## src/rtl/dvp_cam_tx_pkg.sv

```systemverilog
// cam_pkg: shared states, pattern codes and sizing helpers for the DVP camera transmitter
package cam_pkg;
  typedef enum logic [2:0] {S_IDLE, S_VSYNC, S_VBP, S_LINE, S_HBL, S_VFP} cam_state_t;
  typedef enum logic [1:0] {PAT_CONST, PAT_HRAMP, PAT_BARS, PAT_XYXOR} pattern_t;
  localparam int BYTES_PER_PIX = 2;
  function automatic int cnt_w(input int n);
    return n > 1 ? $clog2(n) : 1;
  endfunction
  function automatic int max4(input int a, input int b, input int c, input int d);
    int ab, cd;
    ab = a > b ? a : b;
    cd = c > d ? c : d;
    return ab > cd ? ab : cd;
  endfunction
endpackage

```

## src/rtl/dvp_cam_tx_if.sv

```systemverilog
// dvp_cam_tx_if: DVP sensor bus (pclk, vsync, href, 8-bit data); master drives, slave samples
interface dvp_cam_tx_if;
  logic       pclk;
  logic       vsync;
  logic       href;
  logic [7:0] data;
  modport master (output pclk, vsync, href, data);
  modport slave  (input  pclk, vsync, href, data);
endinterface

```

## src/rtl/dvp_cam_tx_pattern_gen.sv

```systemverilog
// dvp_pattern_gen: combinational test-pattern byte for pixel (x, y), hi_i selects the high byte
// Ports: pattern_i pattern code, x_i pixel column, y_i line, hi_i high-byte select, byte_o result
module dvp_pattern_gen
  import cam_pkg::*;
#(
  parameter int WIDTH = 24,
  parameter int XW    = 5,
  parameter int YW    = 4
) (
  input  pattern_t      pattern_i,
  input  logic [XW-1:0] x_i,
  input  logic [YW-1:0] y_i,
  input  logic          hi_i,
  output logic [7:0]    byte_o
);
  logic [7:0]  x8, y8;
  logic [2:0]  bar;
  logic [15:0] px;
  assign x8  = 8'(x_i);
  assign y8  = 8'(y_i);
  // Eight equal-width bars across the line; divisor is a constant.
  assign bar = 3'({x_i, 3'b000} / WIDTH);
  assign px  = pattern_i == PAT_CONST ? 16'h0102 :
               pattern_i == PAT_HRAMP ? {x8, y8} :
               pattern_i == PAT_BARS  ? {{5{bar[2]}}, {6{bar[1]}}, {5{bar[0]}}} :
                                        {8'h00, x8 ^ y8};
  assign byte_o = hi_i ? px[15:8] : px[7:0];
endmodule

```

## src/rtl/dvp_cam_tx.sv

```systemverilog
// dvp_cam_tx: DVP (RGB565, 2 bytes/pixel) camera-sensor transmitter with blanking and test patterns
// Ports: clk block clock (pclk = clk/2), rst_n async active-low reset, en_i continuous frames,
//        start_i one-frame pulse, pattern_i pattern code, cam DVP bus master,
//        busy_o frame in progress, frame_done_o end-of-frame pulse, frame_cnt_o completed frames
module dvp_cam_tx
  import cam_pkg::*;
#(
  parameter int WIDTH  = 24,
  parameter int HEIGHT = 16,
  parameter int VS_LEN = 20,
  parameter int VBP    = 40,
  parameter int HBLANK = 20,
  parameter int VFP    = 40
) (
  input  logic         clk,
  input  logic         rst_n,
  input  logic         en_i,
  input  logic         start_i,
  input  logic [1:0]   pattern_i,
  dvp_cam_tx_if.master cam,
  output logic         busy_o,
  output logic         frame_done_o,
  output logic [15:0]  frame_cnt_o
);
  localparam int BPL = BYTES_PER_PIX * WIDTH;
  localparam int BW  = cnt_w(BPL);
  localparam int XW  = cnt_w(WIDTH);
  localparam int YW  = cnt_w(HEIGHT);
  localparam int DW  = cnt_w(max4(VS_LEN, VBP, HBLANK, VFP));
  cam_state_t    state_q, state_d;
  pattern_t      pat_q, pat_d;
  logic [DW-1:0] dur_q, dur_d;
  logic [BW-1:0] bc_q, bc_d;
  logic [YW-1:0] y_q, y_d;
  logic          pclk_q, pend_q, pend_d, vsync_q, href_q, busy_q, done_q;
  logic          tick, dur_end, fin;
  logic [7:0]    data_q, byte_w;
  logic [15:0]   fcnt_q;
  // A tick is the clk edge on which pclk falls; all bus outputs move only then.
  assign tick    = pclk_q;
  assign dur_end = dur_q == (state_q == S_VSYNC ? DW'(VS_LEN - 1) :
                             state_q == S_VBP   ? DW'(VBP - 1)    :
                             state_q == S_HBL   ? DW'(HBLANK - 1) : DW'(VFP - 1));
  assign fin     = tick && state_q == S_VFP && dur_end;
  always_comb begin
    state_d = state_q;
    pat_d   = pat_q;
    bc_d    = bc_q;
    y_d     = y_q;
    dur_d   = dur_q;
    // start is only remembered while idle, so a pulse during a frame is dropped.
    pend_d  = pend_q | (start_i & (state_q == S_IDLE));
    if (tick) begin
      case (state_q)
        S_IDLE:  state_d = (pend_d | en_i) ? S_VSYNC : S_IDLE;
        S_VSYNC: state_d = dur_end ? S_VBP : S_VSYNC;
        S_VBP:   state_d = dur_end ? S_LINE : S_VBP;
        S_LINE: begin
          bc_d    = bc_q == BW'(BPL - 1) ? '0 : bc_q + 1'b1;
          state_d = bc_q != BW'(BPL - 1) ? S_LINE : y_q == YW'(HEIGHT - 1) ? S_VFP : S_HBL;
          y_d     = state_d == S_HBL ? y_q + 1'b1 : y_q;
        end
        S_HBL:   state_d = dur_end ? S_LINE : S_HBL;
        S_VFP:   state_d = dur_end ? (en_i ? S_VSYNC : S_IDLE) : S_VFP;
        default: state_d = S_IDLE;
      endcase
      dur_d = (state_d != state_q || state_q == S_IDLE || state_q == S_LINE) ? '0 : dur_q + 1'b1;
      if (state_d == S_VSYNC && state_q != S_VSYNC) begin
        pat_d  = pattern_t'(pattern_i);
        y_d    = '0;
        bc_d   = '0;
        pend_d = 1'b0;
      end
    end
  end
  // Byte for the position the FSM moves to on this tick, registered on the tick itself.
  dvp_pattern_gen #(.WIDTH(WIDTH), .XW(XW), .YW(YW)) u_pat (
    .pattern_i(pat_d),
    .x_i      (XW'(bc_d >> 1)),
    .y_i      (y_d),
    .hi_i     (~bc_d[0]),
    .byte_o   (byte_w)
  );
  always_ff @(posedge clk or negedge rst_n) begin
    if (!rst_n) begin
      pclk_q  <= 1'b1;
      state_q <= S_IDLE;
      pat_q   <= PAT_CONST;
      dur_q   <= '0;
      bc_q    <= '0;
      y_q     <= '0;
      pend_q  <= 1'b0;
      vsync_q <= 1'b0;
      href_q  <= 1'b0;
      data_q  <= 8'h00;
      busy_q  <= 1'b0;
      done_q  <= 1'b0;
      fcnt_q  <= 16'h0000;
    end else begin
      pclk_q  <= ~pclk_q;
      state_q <= state_d;
      pat_q   <= pat_d;
      dur_q   <= dur_d;
      bc_q    <= bc_d;
      y_q     <= y_d;
      pend_q  <= pend_d;
      done_q  <= fin;
      fcnt_q  <= fcnt_q + 16'(fin);
      if (tick) begin
        vsync_q <= state_d == S_VSYNC;
        href_q  <= state_d == S_LINE;
        data_q  <= state_d == S_LINE ? byte_w : 8'h00;
        busy_q  <= state_d != S_IDLE;
      end
    end
  end
  assign cam.pclk     = pclk_q;
  assign cam.vsync    = vsync_q;
  assign cam.href     = href_q;
  assign cam.data     = data_q;
  assign busy_o       = busy_q;
  assign frame_done_o = done_q;
  assign frame_cnt_o  = fcnt_q;
endmodule

```

## src/flat_wrapper.sv

```systemverilog
// flat-port wrapper written by rule: the top's interface ports become plain ports
module dvp_cam_tx_flat import cam_pkg::*;
#(
  parameter int WIDTH  = 24,
  parameter int HEIGHT = 16,
  parameter int VS_LEN = 20,
  parameter int VBP    = 40,
  parameter int HBLANK = 20,
  parameter int VFP    = 40
)
  (clk, rst_n, en_i, start_i, pattern_i, busy_o, frame_done_o, frame_cnt_o, cam_pclk, cam_vsync, cam_href, cam_data);
  dvp_cam_tx_if cam_i ();
  input  logic clk;
  input  logic rst_n;
  input  logic en_i;
  input  logic start_i;
  input  logic [1:0] pattern_i;
  output logic busy_o;
  output logic frame_done_o;
  output logic [15:0] frame_cnt_o;
  output wire logic [$bits(cam_i.pclk)-1:0] cam_pclk;
  output wire logic [$bits(cam_i.vsync)-1:0] cam_vsync;
  output wire logic [$bits(cam_i.href)-1:0] cam_href;
  output wire logic [$bits(cam_i.data)-1:0] cam_data;
  assign cam_pclk = cam_i.pclk;
  assign cam_vsync = cam_i.vsync;
  assign cam_href = cam_i.href;
  assign cam_data = cam_i.data;
  dvp_cam_tx #(.WIDTH(WIDTH), .HEIGHT(HEIGHT), .VS_LEN(VS_LEN), .VBP(VBP), .HBLANK(HBLANK), .VFP(VFP)) u_core (.clk(clk), .rst_n(rst_n), .en_i(en_i), .start_i(start_i), .pattern_i(pattern_i), .cam(cam_i), .busy_o(busy_o), .frame_done_o(frame_done_o), .frame_cnt_o(frame_cnt_o));
endmodule
```

## config.mk

```make
export PLATFORM = asap7
export DESIGN_NAME = dvp_cam_tx_flat
export DESIGN_NICKNAME = d
export VERILOG_FILES = /design/src/rtl/dvp_cam_tx_pkg.sv /design/src/rtl/dvp_cam_tx_if.sv /design/src/rtl/dvp_cam_tx_pattern_gen.sv /design/src/rtl/dvp_cam_tx.sv /design/src/flat_wrapper.sv
export SDC_FILE = /design/constraint.sdc
export NUM_CORES = 1
export LEC_CHECK = 0
export BUFFER_PORTS_ARGS = -buffer_cell BUFx2_ASAP7_75t_R
export CORE_UTILIZATION = 55
export CORNER = BC
export DETAILED_ROUTE_END_ITERATION = 6
export PLACE_DENSITY = 0.77
export SYNTH_ARGS = -nofsm -noshare
export SYNTH_HDL_FRONTEND = slang
export SYNTH_SLANG_ARGS = --single-unit
```

## constraint.sdc

```tcl
# times in ps, capacitances in fF
create_clock -name clk -period 720 [get_ports clk]
set_input_delay 72 -clock clk [delete_from_list [all_inputs] [get_ports clk]]
set_output_delay 72 -clock clk [all_outputs]
set_load 3 [all_outputs]
```

==> flow_metrics.env, run 1 <==
export IMPL_worstPathMaxFanout=10
export IMPL_drive_gt1_frac=0.311
export IMPL_worstMarginPinSlew_ps=162
export IMPL_timing_hold_ws_ps=38.5
export IMPL_end_kind="flop"
export IMPL_io_buffers=34
export IMPL_layout_nets=400
export IMPL_p_total_w=0.000118
export IMPL_rsz0062_at_grt="no"
export IMPL_fin_area_um2=50.2
export IMPL_clock_skew_ps=5.20
export IMPL_cap_violations=0
export IMPL_drv_slew=0
export IMPL_cts_tree="built"
export IMPL_setup_viol=0
export IMPL_status="finished, final reports clean"
export IMPL_gr_total_overflow=0
export IMPL_crit_arrival_ps=426
export IMPL_vdd_ir_drop_max_v=0.00104
export IMPL_synth_area_leaders="DFFASRHQNx1 (43%), INVx1 (5.2%), XNOR2x2 (4.4%)"
export IMPL_cts_setup_buffers=0
export IMPL_m4_length_um=59
export IMPL_m3_length_um=371
export IMPL_grt_pass1_vias=2789
export IMPL_min_path_type="reg -> reg"
export IMPL_period_share=0.550
export IMPL_die_area_um2=119
export IMPL_synth_main_ff_cell="DFFASRHQNx1"
export IMPL_cts_buffers=5
export IMPL_clock_sinks=49
export IMPL_slew_headroom=0.495
export IMPL_viasPerCell=6.65
export IMPL_cts_resized=0
export IMPL_initial_core_util=0.571
export IMPL_die_w_um=10.9
export IMPL_h_tree_depth=2
export IMPL_synth_top_cell_area_share=0.425
export IMPL_coreArea_um2=76.5
export IMPL_r2r_start="u_core.state_q[0]"
export IMPL_hp_start="u_core.busy_o"
export IMPL_syn_avg_cell_area_um2=0.140
export IMPL_synth_cell_types=41
export IMPL_fmax_ghz=2.52
export IMPL_synthCells=313
export IMPL_groute_usage_overall=0.0815
export IMPL_startpoint_type="flop"
export IMPL_placed_cells=451
export IMPL_num_antenna_cells=0
export IMPL_critical_path_class="reg -> reg"
export IMPL_fin_cells=459
export IMPL_grt_pass1_wl_um=1290
export IMPL_insertion_delay_ps=44
export IMPL_wl_m2_um=311
export IMPL_cp_data_required_time_ps=749
export IMPL_via_count=3051
export IMPL_wl_per_cell_um=1.66
export IMPL_place_gp_congestion=0.544
export IMPL_drtIter0Drc=51
export IMPL_yosys_area_top_type="DFFASRHQNx1"
export IMPL_fillerInstances=456
export IMPL_cts_hold_buf=0
export IMPL_drcViolationCount=0
export IMPL_startpoint="u_core.state_q[0]"
export IMPL_area_growth_pct=14.9
export IMPL_clk_pin_slew_ps=37
export IMPL_drt_pass1_iterations=4
export IMPL_fin_setup_tns_ps=0
export IMPL_root_buffer="BUFx2"
export IMPL_syn_area_um2=43.7
export IMPL_grt_max_degree=50
export IMPL_min_period_ps=396
export IMPL_rows=32
export IMPL_postRouteAntennaNets=0
export IMPL_ys_warn_count=1
export IMPL_p_leak_nw=27.2
export IMPL_io_pins=35
export IMPL_dp_hpwl_um=597
export IMPL_routed_wirelength_um=762
export IMPL_place_area_um2=49.3
export IMPL_yosys_register_bits=49
export IMPL_cts_max_path_buffers=2
export IMPL_yosysSeqAreaShare=0.425
export IMPL_finalHoldViolations=0
export IMPL_power_density_nw_per_um2=2340
export IMPL_async_flop_share=1.00
export IMPL_die_y_um=10.9
-- cells in the mapped netlist, types with 4 or more instances --
library cell  count
INVx1            52
DFFASRHQNx1      49
AND3x1           21
AND2x2           19
OA21x2           16
NAND2x1          15
OR3x1            15
AO21x1           13
NOR2x1           13
XNOR2x2          12
OAI21x1           9
OR2x2             9
AOI21x1           7
OR4x2             6
XOR2x2            6
AO32x1            5
BUFx2             5
AND5x1            4
AO22x1            4
-- state kept, by name, indices dropped and copies added (netlist names) --
register             count
u_core.pat_q             2
u_core.state_q           3
u_core.bc_q              6
u_core.cam.pclk          1
u_core.frame_cnt_o      16
u_core.cam.data          6
u_core.busy_o            1
u_core.dur_q             6
u_core.y_q               4
u_core.cam.href          1
u_core.pend_q            1
u_core.cam.vsync         1
u_core.frame_done_o      1
-- placed cells by master, fill, tap and decap left out, types with 2 or more instances in the layout --
cell	count
INVx1	52
DFFASRHQNx1	49
TIEHIx1	49
BUFx2	39
AND3x1	21
AND2x2	19
OA21x2	16
NAND2x1	15
OR3x1	15
AO21x1	13
NOR2x1	13
XNOR2x2	12
OAI21x1	9
OR2x2	9
AOI21x1	7
OR4x2	6
XOR2x2	6
AO32x1	5
AND5x1	4
AO22x1	4
OR4x1	3
OR3x4	3
OR5x1	3
AO221x1	3
OA211x2	2
OA22x2	2
INVx4	2
-- where the power goes --
group / leakage (nW) / internal, W / switching, W
Sequential: 5.15 / 0.0000609 / 0.0000000630
Combinational: 21.6 / 0.000000704 / 0.00000481
Clock: 0.464 / 0.0000135 / 0.0000376
Total: 27.2 / 0.0000751 / 0.0000425
-- worst max-delay path: stages, from the launching register on --
cell	delay [ps]
DFFASRHQNx1	74
XOR2x1	27
AND5x1	31
AO21x2	18
NAND2x2	12
OR5x1	44
OR4x2	38
OR3x2	31
OR4x2	37
OR4x2	37
NOR2x1	12
XNOR2x1	16
-- kinds of logic (layout without fill, tap and decap cells) --
logic type	after synthesis	after routing	share of synthesized area
other	1	49	0.00100
buffers and inverters	60	94	0.0708
XOR/XNOR	20	20	0.0741
AND/OR/NAND/NOR	115	115	0.247
AO/OA/AOI/OAI	68	68	0.182
flip-flops	49	49	0.425
-- worst paths after layout --
path | slack [ps] | end | depth (start not counted)
setup / recovery | 324 | u_core.frame_cnt_o[15] | 11
hold / removal | 39 | u_core.busy_o | 1
setup reg to reg | 324 | u_core.frame_cnt_o[15] | 11
hold reg to reg | 39 | u_core.busy_o | 1
max in group asynchronous | 606 | u_core.cam.pclk | 1
min in group asynchronous | 50 | u_core.dur_q[2] | 1
-- final cells by class --
class,count,area (µm²),area share
timing repair buffer,34,2.48,0.0494
tap,64,1.87,0.0372
clock inverter,3,0.525,0.0105
sequential,49,18.6,0.370
multi-input combinational,203,22.0,0.438
inverter,52,2.27,0.0453
clock buffer,5,0.365,0.00726
tie,49,2.14,0.0427
-- per-stage QoR --
stage,utilization,setup slack [ps]
2_1_floorplan,-,358
3_3_place_gp,0.644,338
3_5_place_dp,0.644,333
4_1_cts,0.656,325
5_1_grt,0.656,316
6_report,0.656,324
-- layer usage --
metal / vias up / share of wire / track usage
M7: - / 0 / 0
M2: 1690 / 0.41 / 0.203
M1: 1168 / - / -
M5: 0 / 0.025 / 0.0201
M6: 0 / 0 / 0
M3: 172 / 0.49 / 0.159
M4: 21 / 0.077 / 0.0171
Power figures use the tool's default switching activity.
==> run 2: changes to the inputs <==
- ABC_AREA: unset -> 1
- CORE_UTILIZATION: 55 -> 54
- PLACE_DENSITY: 0.77 -> 0.78
- clock period: 720 -> 330 ps (I/O delays scaled with it)
==> run 2 against run 1 <==
Compared with the run above: first-iteration DRC count shrank 22%; global-route usage grew 0.21 points; clock power grew 140%; combinational power grew 130%; count of clock-buffer cells in the layout grew 2; total power grew 140%; flip-flop and latch count is the same; non-clock buffer count grew 39; sequential share of layout area shrank 6.8 points; routed wire length grew 23%.
==> flow_metrics.env, run 2 <==
export IMPL_status="finished, final reports clean"
export IMPL_cap_violations=0
export IMPL_startpoint="u_core.state_q[2]"
export IMPL_io_buffers=34
export IMPL_h_tree_depth=2
export IMPL_synth_most_common_cell="INVx1"
export IMPL_critical_path_class="reg -> reg"
export IMPL_min_period_ps=324
export IMPL_p_leak_nw=40.1
export IMPL_grt_max_degree=27
export IMPL_min_path_type="in -> reg"
export IMPL_synth_top_cell_area_share=0.365
export IMPL_ys_warn_count=1
export IMPL_drv_slew=0
export IMPL_place_gp_congestion=0.549
export IMPL_drive_gt1_frac=0.317
export IMPL_synth_fa_ha_area_frac=0
export IMPL_rsz0062_at_grt="yes"
export IMPL_async_flop_share=1.00
export IMPL_worstSetupEndpoint="u_core.cam.data[1]"
export IMPL_root_buffer="BUFx2"
export IMPL_yosys_area_share_xor_xnor=0.0757
export IMPL_cp_data_required_time_ps=360
export IMPL_area_growth_pct=20.9
export IMPL_netlist_top_cells_count="INVx1 (62), DFFASRHQNx1 (49), NOR2x1 (44), NAND2x1 (42), OAI21x1 (30)"
export IMPL_num_antenna_cells=0
export IMPL_timing_hold_ws_ps=7.97
export IMPL_drtIter0Drc=40
export IMPL_crit_arrival_ps=353
export IMPL_m3_length_um=486
export IMPL_wl_per_cell_um=1.63
export IMPL_cts_tree="built"
export IMPL_power_density_nw_per_um2=4590
export IMPL_routed_wirelength_um=935
export IMPL_clk_pin_slew_ps=35
export IMPL_dp_hpwl_um=722
export IMPL_synth_area_leaders="DFFASRHQNx1 (37%), NOR2x1 (7.6%), NAND2x1 (7.2%)"
export IMPL_coreArea_um2=91.3
export IMPL_rows=35
export IMPL_viasPerCell=6.24
export IMPL_wl_m2_um=341
export IMPL_synth_comb_area_leader="simple AND/OR/NAND/NOR gates"
export IMPL_slew_headroom=0.710
export IMPL_syn_area_um2=50.9
export IMPL_end_kind="flop"
export IMPL_worstMarginPinSlew_ps=92.9
export IMPL_synthCells=385
export IMPL_final_cell_mix="INVx1 (61), DFFASRHQNx1 (49), TIEHIx1 (49)"
export IMPL_clock_sinks=49
export IMPL_synth_cell_types=36
export IMPL_cts_max_path_buffers=2
export IMPL_p_total_w=0.000282
export IMPL_period_share=0.981
export IMPL_startpoint_type="flop"
export IMPL_final_common_cell="INVx1"
export IMPL_largest_reg_flops=16
export IMPL_finalHoldViolations=0
export IMPL_groute_usage_overall=0.0836
export IMPL_place_area_um2=57.6
export IMPL_r2r_slack_ps=6
export IMPL_yosys_register_bits=49
export IMPL_grt_pass1_wl_um=1490
export IMPL_vdd_ir_drop_max_v=0.00278
export IMPL_die_w_um=11.7
export IMPL_initial_core_util=0.557
export IMPL_rr_endpoint="u_core.cam.data[1]"
export IMPL_worstPathMaxFanout=8
export IMPL_cts_buffers=5
export IMPL_yosys_area_top_type="DFFASRHQNx1"
export IMPL_insertion_delay_ps=43
export IMPL_postRouteAntennaNets=0
export IMPL_m4_length_um=81
export IMPL_rr_worst_depth=19
export IMPL_gr_total_overflow=0
export IMPL_io_pins=35
export IMPL_fin_area_um2=61.5
export IMPL_via_count=3587
export IMPL_grt_pass1_vias=3302
export IMPL_yosysSeqAreaShare=0.365
export IMPL_fin_setup_tns_ps=0
export IMPL_die_area_um2=137
export IMPL_r2r_start="u_core.state_q[2]"
export IMPL_clock_skew_ps=5.39
export IMPL_fmax_ghz=3.09
export IMPL_die_y_um=11.7
export IMPL_drt_pass1_iterations=3
export IMPL_synth_compound_area_frac=0.171
export IMPL_layout_nets=510
export IMPL_drcViolationCount=0
export IMPL_setup_viol=0
export IMPL_synth_main_ff_cell="DFFASRHQNx1"
export IMPL_syn_avg_cell_area_um2=0.132
export IMPL_synth_simple_area_share=0.306
run 2: cells by family after synthesis:
kind of cell,Yosys count
and+or+nand+nor,156
buffers and inverters,79
AOI/OAI and AO/OA,76
DFF,49
xor gates and xnor gates,24
other,1
run 2: worst min path at each step:
stage	startpoint	endpoint	slack (ps)	cells after the start
3_5_place_dp	u_core.cam.data[6]	u_core.cam.data[6]	40	1
3_3_place_gp	u_core.cam.data[6]	u_core.cam.data[6]	39	1
4_1_cts	start_i	u_core.pend_q	9	3
2_1_floorplan	rst_n	u_core.cam.pclk	7	0
5_1_grt	pattern_i[1]	u_core.pat_q[1]	6	3
6_report	pattern_i[1]	u_core.pat_q[1]	8	3
run 2: per-layer routing:
| layer | up-vias | GRT usage | share of wire |
|---|---|---|---|
| M1 | 1393 | - | - |
| M2 | 1986 | 0.190 | 0.36 |
| M3 | 179 | 0.179 | 0.52 |
| M4 | 29 | 0.0194 | 0.087 |
| M5 | 0 | 0.0173 | 0.027 |
| M6 | 0 | 0 | 0 |
| M7 | - | 0 | 0 |
run 2: worst max-delay path, stage by stage (launching register included):
cell and delay [ps]:
DFFASRHQNx1 47, BUFx6f 19, BUFx6f 15, NOR2x2 10
NOR2x2 11, NAND2x2 14, INVx2 8, NOR2x2 10
OAI21x1 11, NOR2x2 14, OAI21x1 16, BUFx3 19
AOI21x1 19, BUFx3 19, NAND2x2 6, AOI21x1 14
OAI21x1 12, OAI21x1 15, AOI21x1 15, OAI21x1 11
run 2: layout make-up:
cell class | count | area, µm²
multi-input cells | 256 | 28.5
repair buffers | 73 | 6.17
well taps | 70 | 2.04
tie cells | 49 | 2.14
fillers | 484 | 29.8
inverters | 70 | 3.30
clock inverters | 1 | 0.102
clock buffers | 7 | 0.671
flip-flops and latches | 49 | 18.6
run 2: power breakdown:
part | switching (W) | internal [W]
Clock | 0.0000742 | 0.0000481
Sequential | 0 | 0.000147
Combinational | 0.0000112 | 0.00000169
Total | 0.0000854 | 0.000197
run 2: what timing repair did:
item	4_1_cts	5_1_grt
setup endpoints to repair	5	6
hold buffers	1	0
pin swaps	2	22
endpoints found under the hold margin	9	0
setup buffers	2	26
gates resized for setup	1	9
run 2: through the flow:
step | util | worst slack [ps] | cells
after floorplan | - | 14.9 | 433
after global placement | 0.631 | 3.85 | 538
after detailed placement | 0.631 | -0.428 | 538
after CTS | 0.643 | 1.98 | 549
after global routing | 0.673 | -5.99 | 575
final | 0.673 | 6.41 | 575
==> run 3: changes to the inputs <==
- ABC_AREA: 1 -> unset
- GPL_TIMING_DRIVEN: unset -> 1
- PLACE_DENSITY: 0.78 -> 0.79
- clock period: 330 -> 270 ps (I/O delays scaled with it)
==> run 3 against run 2 <==
Compared with the run above: the run now ends with negative setup slack unresolved; global-route usage grew 0.93 points; clock power up 16%; die area shrank 12%; maximum frequency down 1.4%; combinational power rose by 30%; clock skew shrank 1.1 ps; final cell count down 5.6%; critical path depth down 6; register-to-register slack got worse by 65 ps; hold slack got worse by 3.8 ps; worst setup slack got worse by 65 ps; routed wire length is 4.2% lower; critical path type unchanged.
==> flow_metrics.env, run 3 (synthesized netlist as in run 1, its figures left out) <==
export IMPL_status="complete, but fails checks"
export IMPL_violations="negative setup slack"
export IMPL_critical_path_class="reg -> reg"
export IMPL_grt_max_degree=34
export IMPL_power_density_nw_per_um2=5540
export IMPL_end_kind="flop"
export IMPL_drcViolationCount=0
export IMPL_fin_area_um2=58.0
export IMPL_startpoint="u_core.state_q[2]"
export IMPL_crit_arrival_ps=359
export IMPL_cts_buffers=5
export IMPL_path_delay_family="compound AO/OA/AOI/OAI gates"
export IMPL_fin_setup_tns_ps=-642
export IMPL_placed_cells=525
export IMPL_min_path_type="in -> async"
export IMPL_path_buf_inv=2
export IMPL_rr_endpoint="u_core.cam.data[2]"
export IMPL_vdd_ir_drop_max_v=0.00195
export IMPL_clk_pin_slew_ps=35
export IMPL_drive_gt1_frac=0.453
export IMPL_coreArea_um2=79.9
export IMPL_num_antenna_cells=0
export IMPL_clock_skew_ps=4.33
export IMPL_die_w_um=11.0
export IMPL_cpPeakStageDelay_ps=54
export IMPL_routed_wirelength_um=896
export IMPL_gr_total_overflow=0
export IMPL_clock_sinks=49
export IMPL_grt_pass1_wl_um=1480
export IMPL_slew_headroom=0.647
export IMPL_place_gp_congestion=0.608
export IMPL_die_y_um=11.0
export IMPL_io_pins=35
export IMPL_setup_viol=15
export IMPL_layout_nets=482
export IMPL_place_area_um2=56.1
export IMPL_wl_m2_um=326
export IMPL_m3_length_um=458
export IMPL_dp_slack_ps=-61.9
export IMPL_fin_ws_ps=-58.2
export IMPL_grt_pass1_vias=3222
export IMPL_root_buffer="BUFx2"
export IMPL_drt_pass1_iterations=4
export IMPL_rows=33
export IMPL_rr_worst_depth=13
export IMPL_cts_max_path_buffers=2
export IMPL_area_growth_pct=32.7
export IMPL_cap_violations=0
export IMPL_largest_reg_flops=16
export IMPL_h_tree_depth=2
export IMPL_cp_data_required_time_ps=300
export IMPL_io_buffers=34
export IMPL_rsz0062_at_grt="yes"
export IMPL_p_leak_nw=39.0
export IMPL_timing_hold_ws_ps=4.21
export IMPL_m4_length_um=87
export IMPL_startpoint_type="flop"
export IMPL_final_cell_mix="BUFx3 (79), DFFASRHQNx1 (49), TIEHIx1 (49)"
export IMPL_final_common_cell="BUFx3"
export IMPL_cp_slowest_cell="DFFASRHQNx1"
export IMPL_r2r_start="u_core.state_q[2]"
export IMPL_finalHoldViolations=0
export IMPL_fmax_ghz=3.05
export IMPL_insertion_delay_ps=43
export IMPL_worstMarginPinSlew_ps=113
export IMPL_drtIter0Drc=57
export IMPL_groute_usage_overall=0.0929
export IMPL_dp_hpwl_um=718
export IMPL_cp_common_cell="AO32x1"
export IMPL_worstPathMaxFanout=5
export IMPL_path_cells="XOR2x1 > AND5x1 > AO21x2 > BUFx3 > AO21x1 > OA211x2 > OA21x2 > INVx3 > AO32x1 > AO221x1 > AND5x2 > OR2x2 > AO32x1"
export IMPL_die_area_um2=121
export IMPL_min_period_ps=328
export IMPL_via_count=3483
export IMPL_cts_tree="built"
export IMPL_fin_cells=543
export IMPL_viasPerCell=6.41
export IMPL_initial_core_util=0.547
export IMPL_period_share=1.22
export IMPL_postRouteAntennaNets=0
export IMPL_wl_per_cell_um=1.65
export IMPL_drv_slew=0
export IMPL_r2r_slack_ps=-58
-- run 3: cell types whose count changed in the layout (fill, tap and decap cells not counted), moves of 8 or more --
cell / before / now
OR2x2: 1 / 9
XNOR2x2: 2 / 12
NAND2x1: 37 / 12
XOR2x2: 22 / 6
NAND2x2: 12 / 4
OAI21x1: 30 / 9
NAND3x1: 8 / 0
INVx1: 61 / 46
OA21x2: 4 / 16
OR3x1: 1 / 15
BUFx3: 33 / 79
AOI21x1: 22 / 7
NOR2x1: 42 / 12
NOR2x2: 9 / 1
-- run 3: worst reg2reg max path, stage delays in order, from the launching register on --
cell,delay [ps]
DFFASRHQNx1,54
XOR2x1,26
AND5x1,20
AO21x2,21
BUFx3,15
AO21x1,18
OA211x2,28
OA21x2,23
INVx3,11
AO32x1,21
AO221x1,17
AND5x2,28
OR2x2,17
AO32x1,17
-- run 3: power by group --
part / total (W) / leakage (nW) / internal [W] / switching, W
logic: 0.0000168 / 33.3 / 0.00000321 / 0.0000136
registers: 0.000162 / 5.15 / 0.000162 / 0.000000171
clock network: 0.000142 / 0.484 / 0.0000471 / 0.0000948
-- run 3: per-stage QoR --
stage | util | total power, W
floorplan | - | 0.000175
global placement | 0.702 | 0.000184
detailed placement | 0.702 | 0.000184
CTS | 0.718 | 0.000321
global route | 0.726 | 0.000329
finish | 0.726 | 0.000321
-- run 3: timing repair --
action	4_1_cts	5_1_grt
hold buffers	1	0
pin swaps	9	8
endpoints found under the hold margin	15	0
setup buffers	5	5
gates resized for setup	2	5
cloned	0	0
setup endpoints to repair	16	18
-- run 3: area by class of cell --
| class | count | area, µm² |
|---|---|---|
| tie cells | 49 | 2.14 |
| clock inverters | 2 | 0.160 |
| repair buffers | 116 | 9.75 |
| well taps | 66 | 1.92 |
| inverters | 52 | 2.38 |
| clock buffers | 6 | 0.539 |
| fillers | 416 | 21.9 |
| multi-input cells | 203 | 22.5 |
| flip-flops and latches | 49 | 18.6 |
-- run 3: metal layers --
layer  up-vias  track usage  share of wire
M3         226        0.196           0.51
M4          33       0.0169          0.097
M7           -            0              0
M6           0            0              0
M2        1893        0.216           0.36
M5           0       0.0227          0.027
M1        1331            -              -
-- run 3: worst max-delay path by stage --
stage | to | slack (ps) | cells after the start
finish | u_core.cam.data[2] | -58 | 13
global route | u_core.cam.data[3] | -63 | 14
CTS | u_core.cam.data[0] | -57 | 12
detailed placement | u_core.frame_cnt_o[15] | -62 | 11
global placement | u_core.frame_cnt_o[15] | -55 | 11
floorplan | u_core.frame_cnt_o[15] | -81 | 12
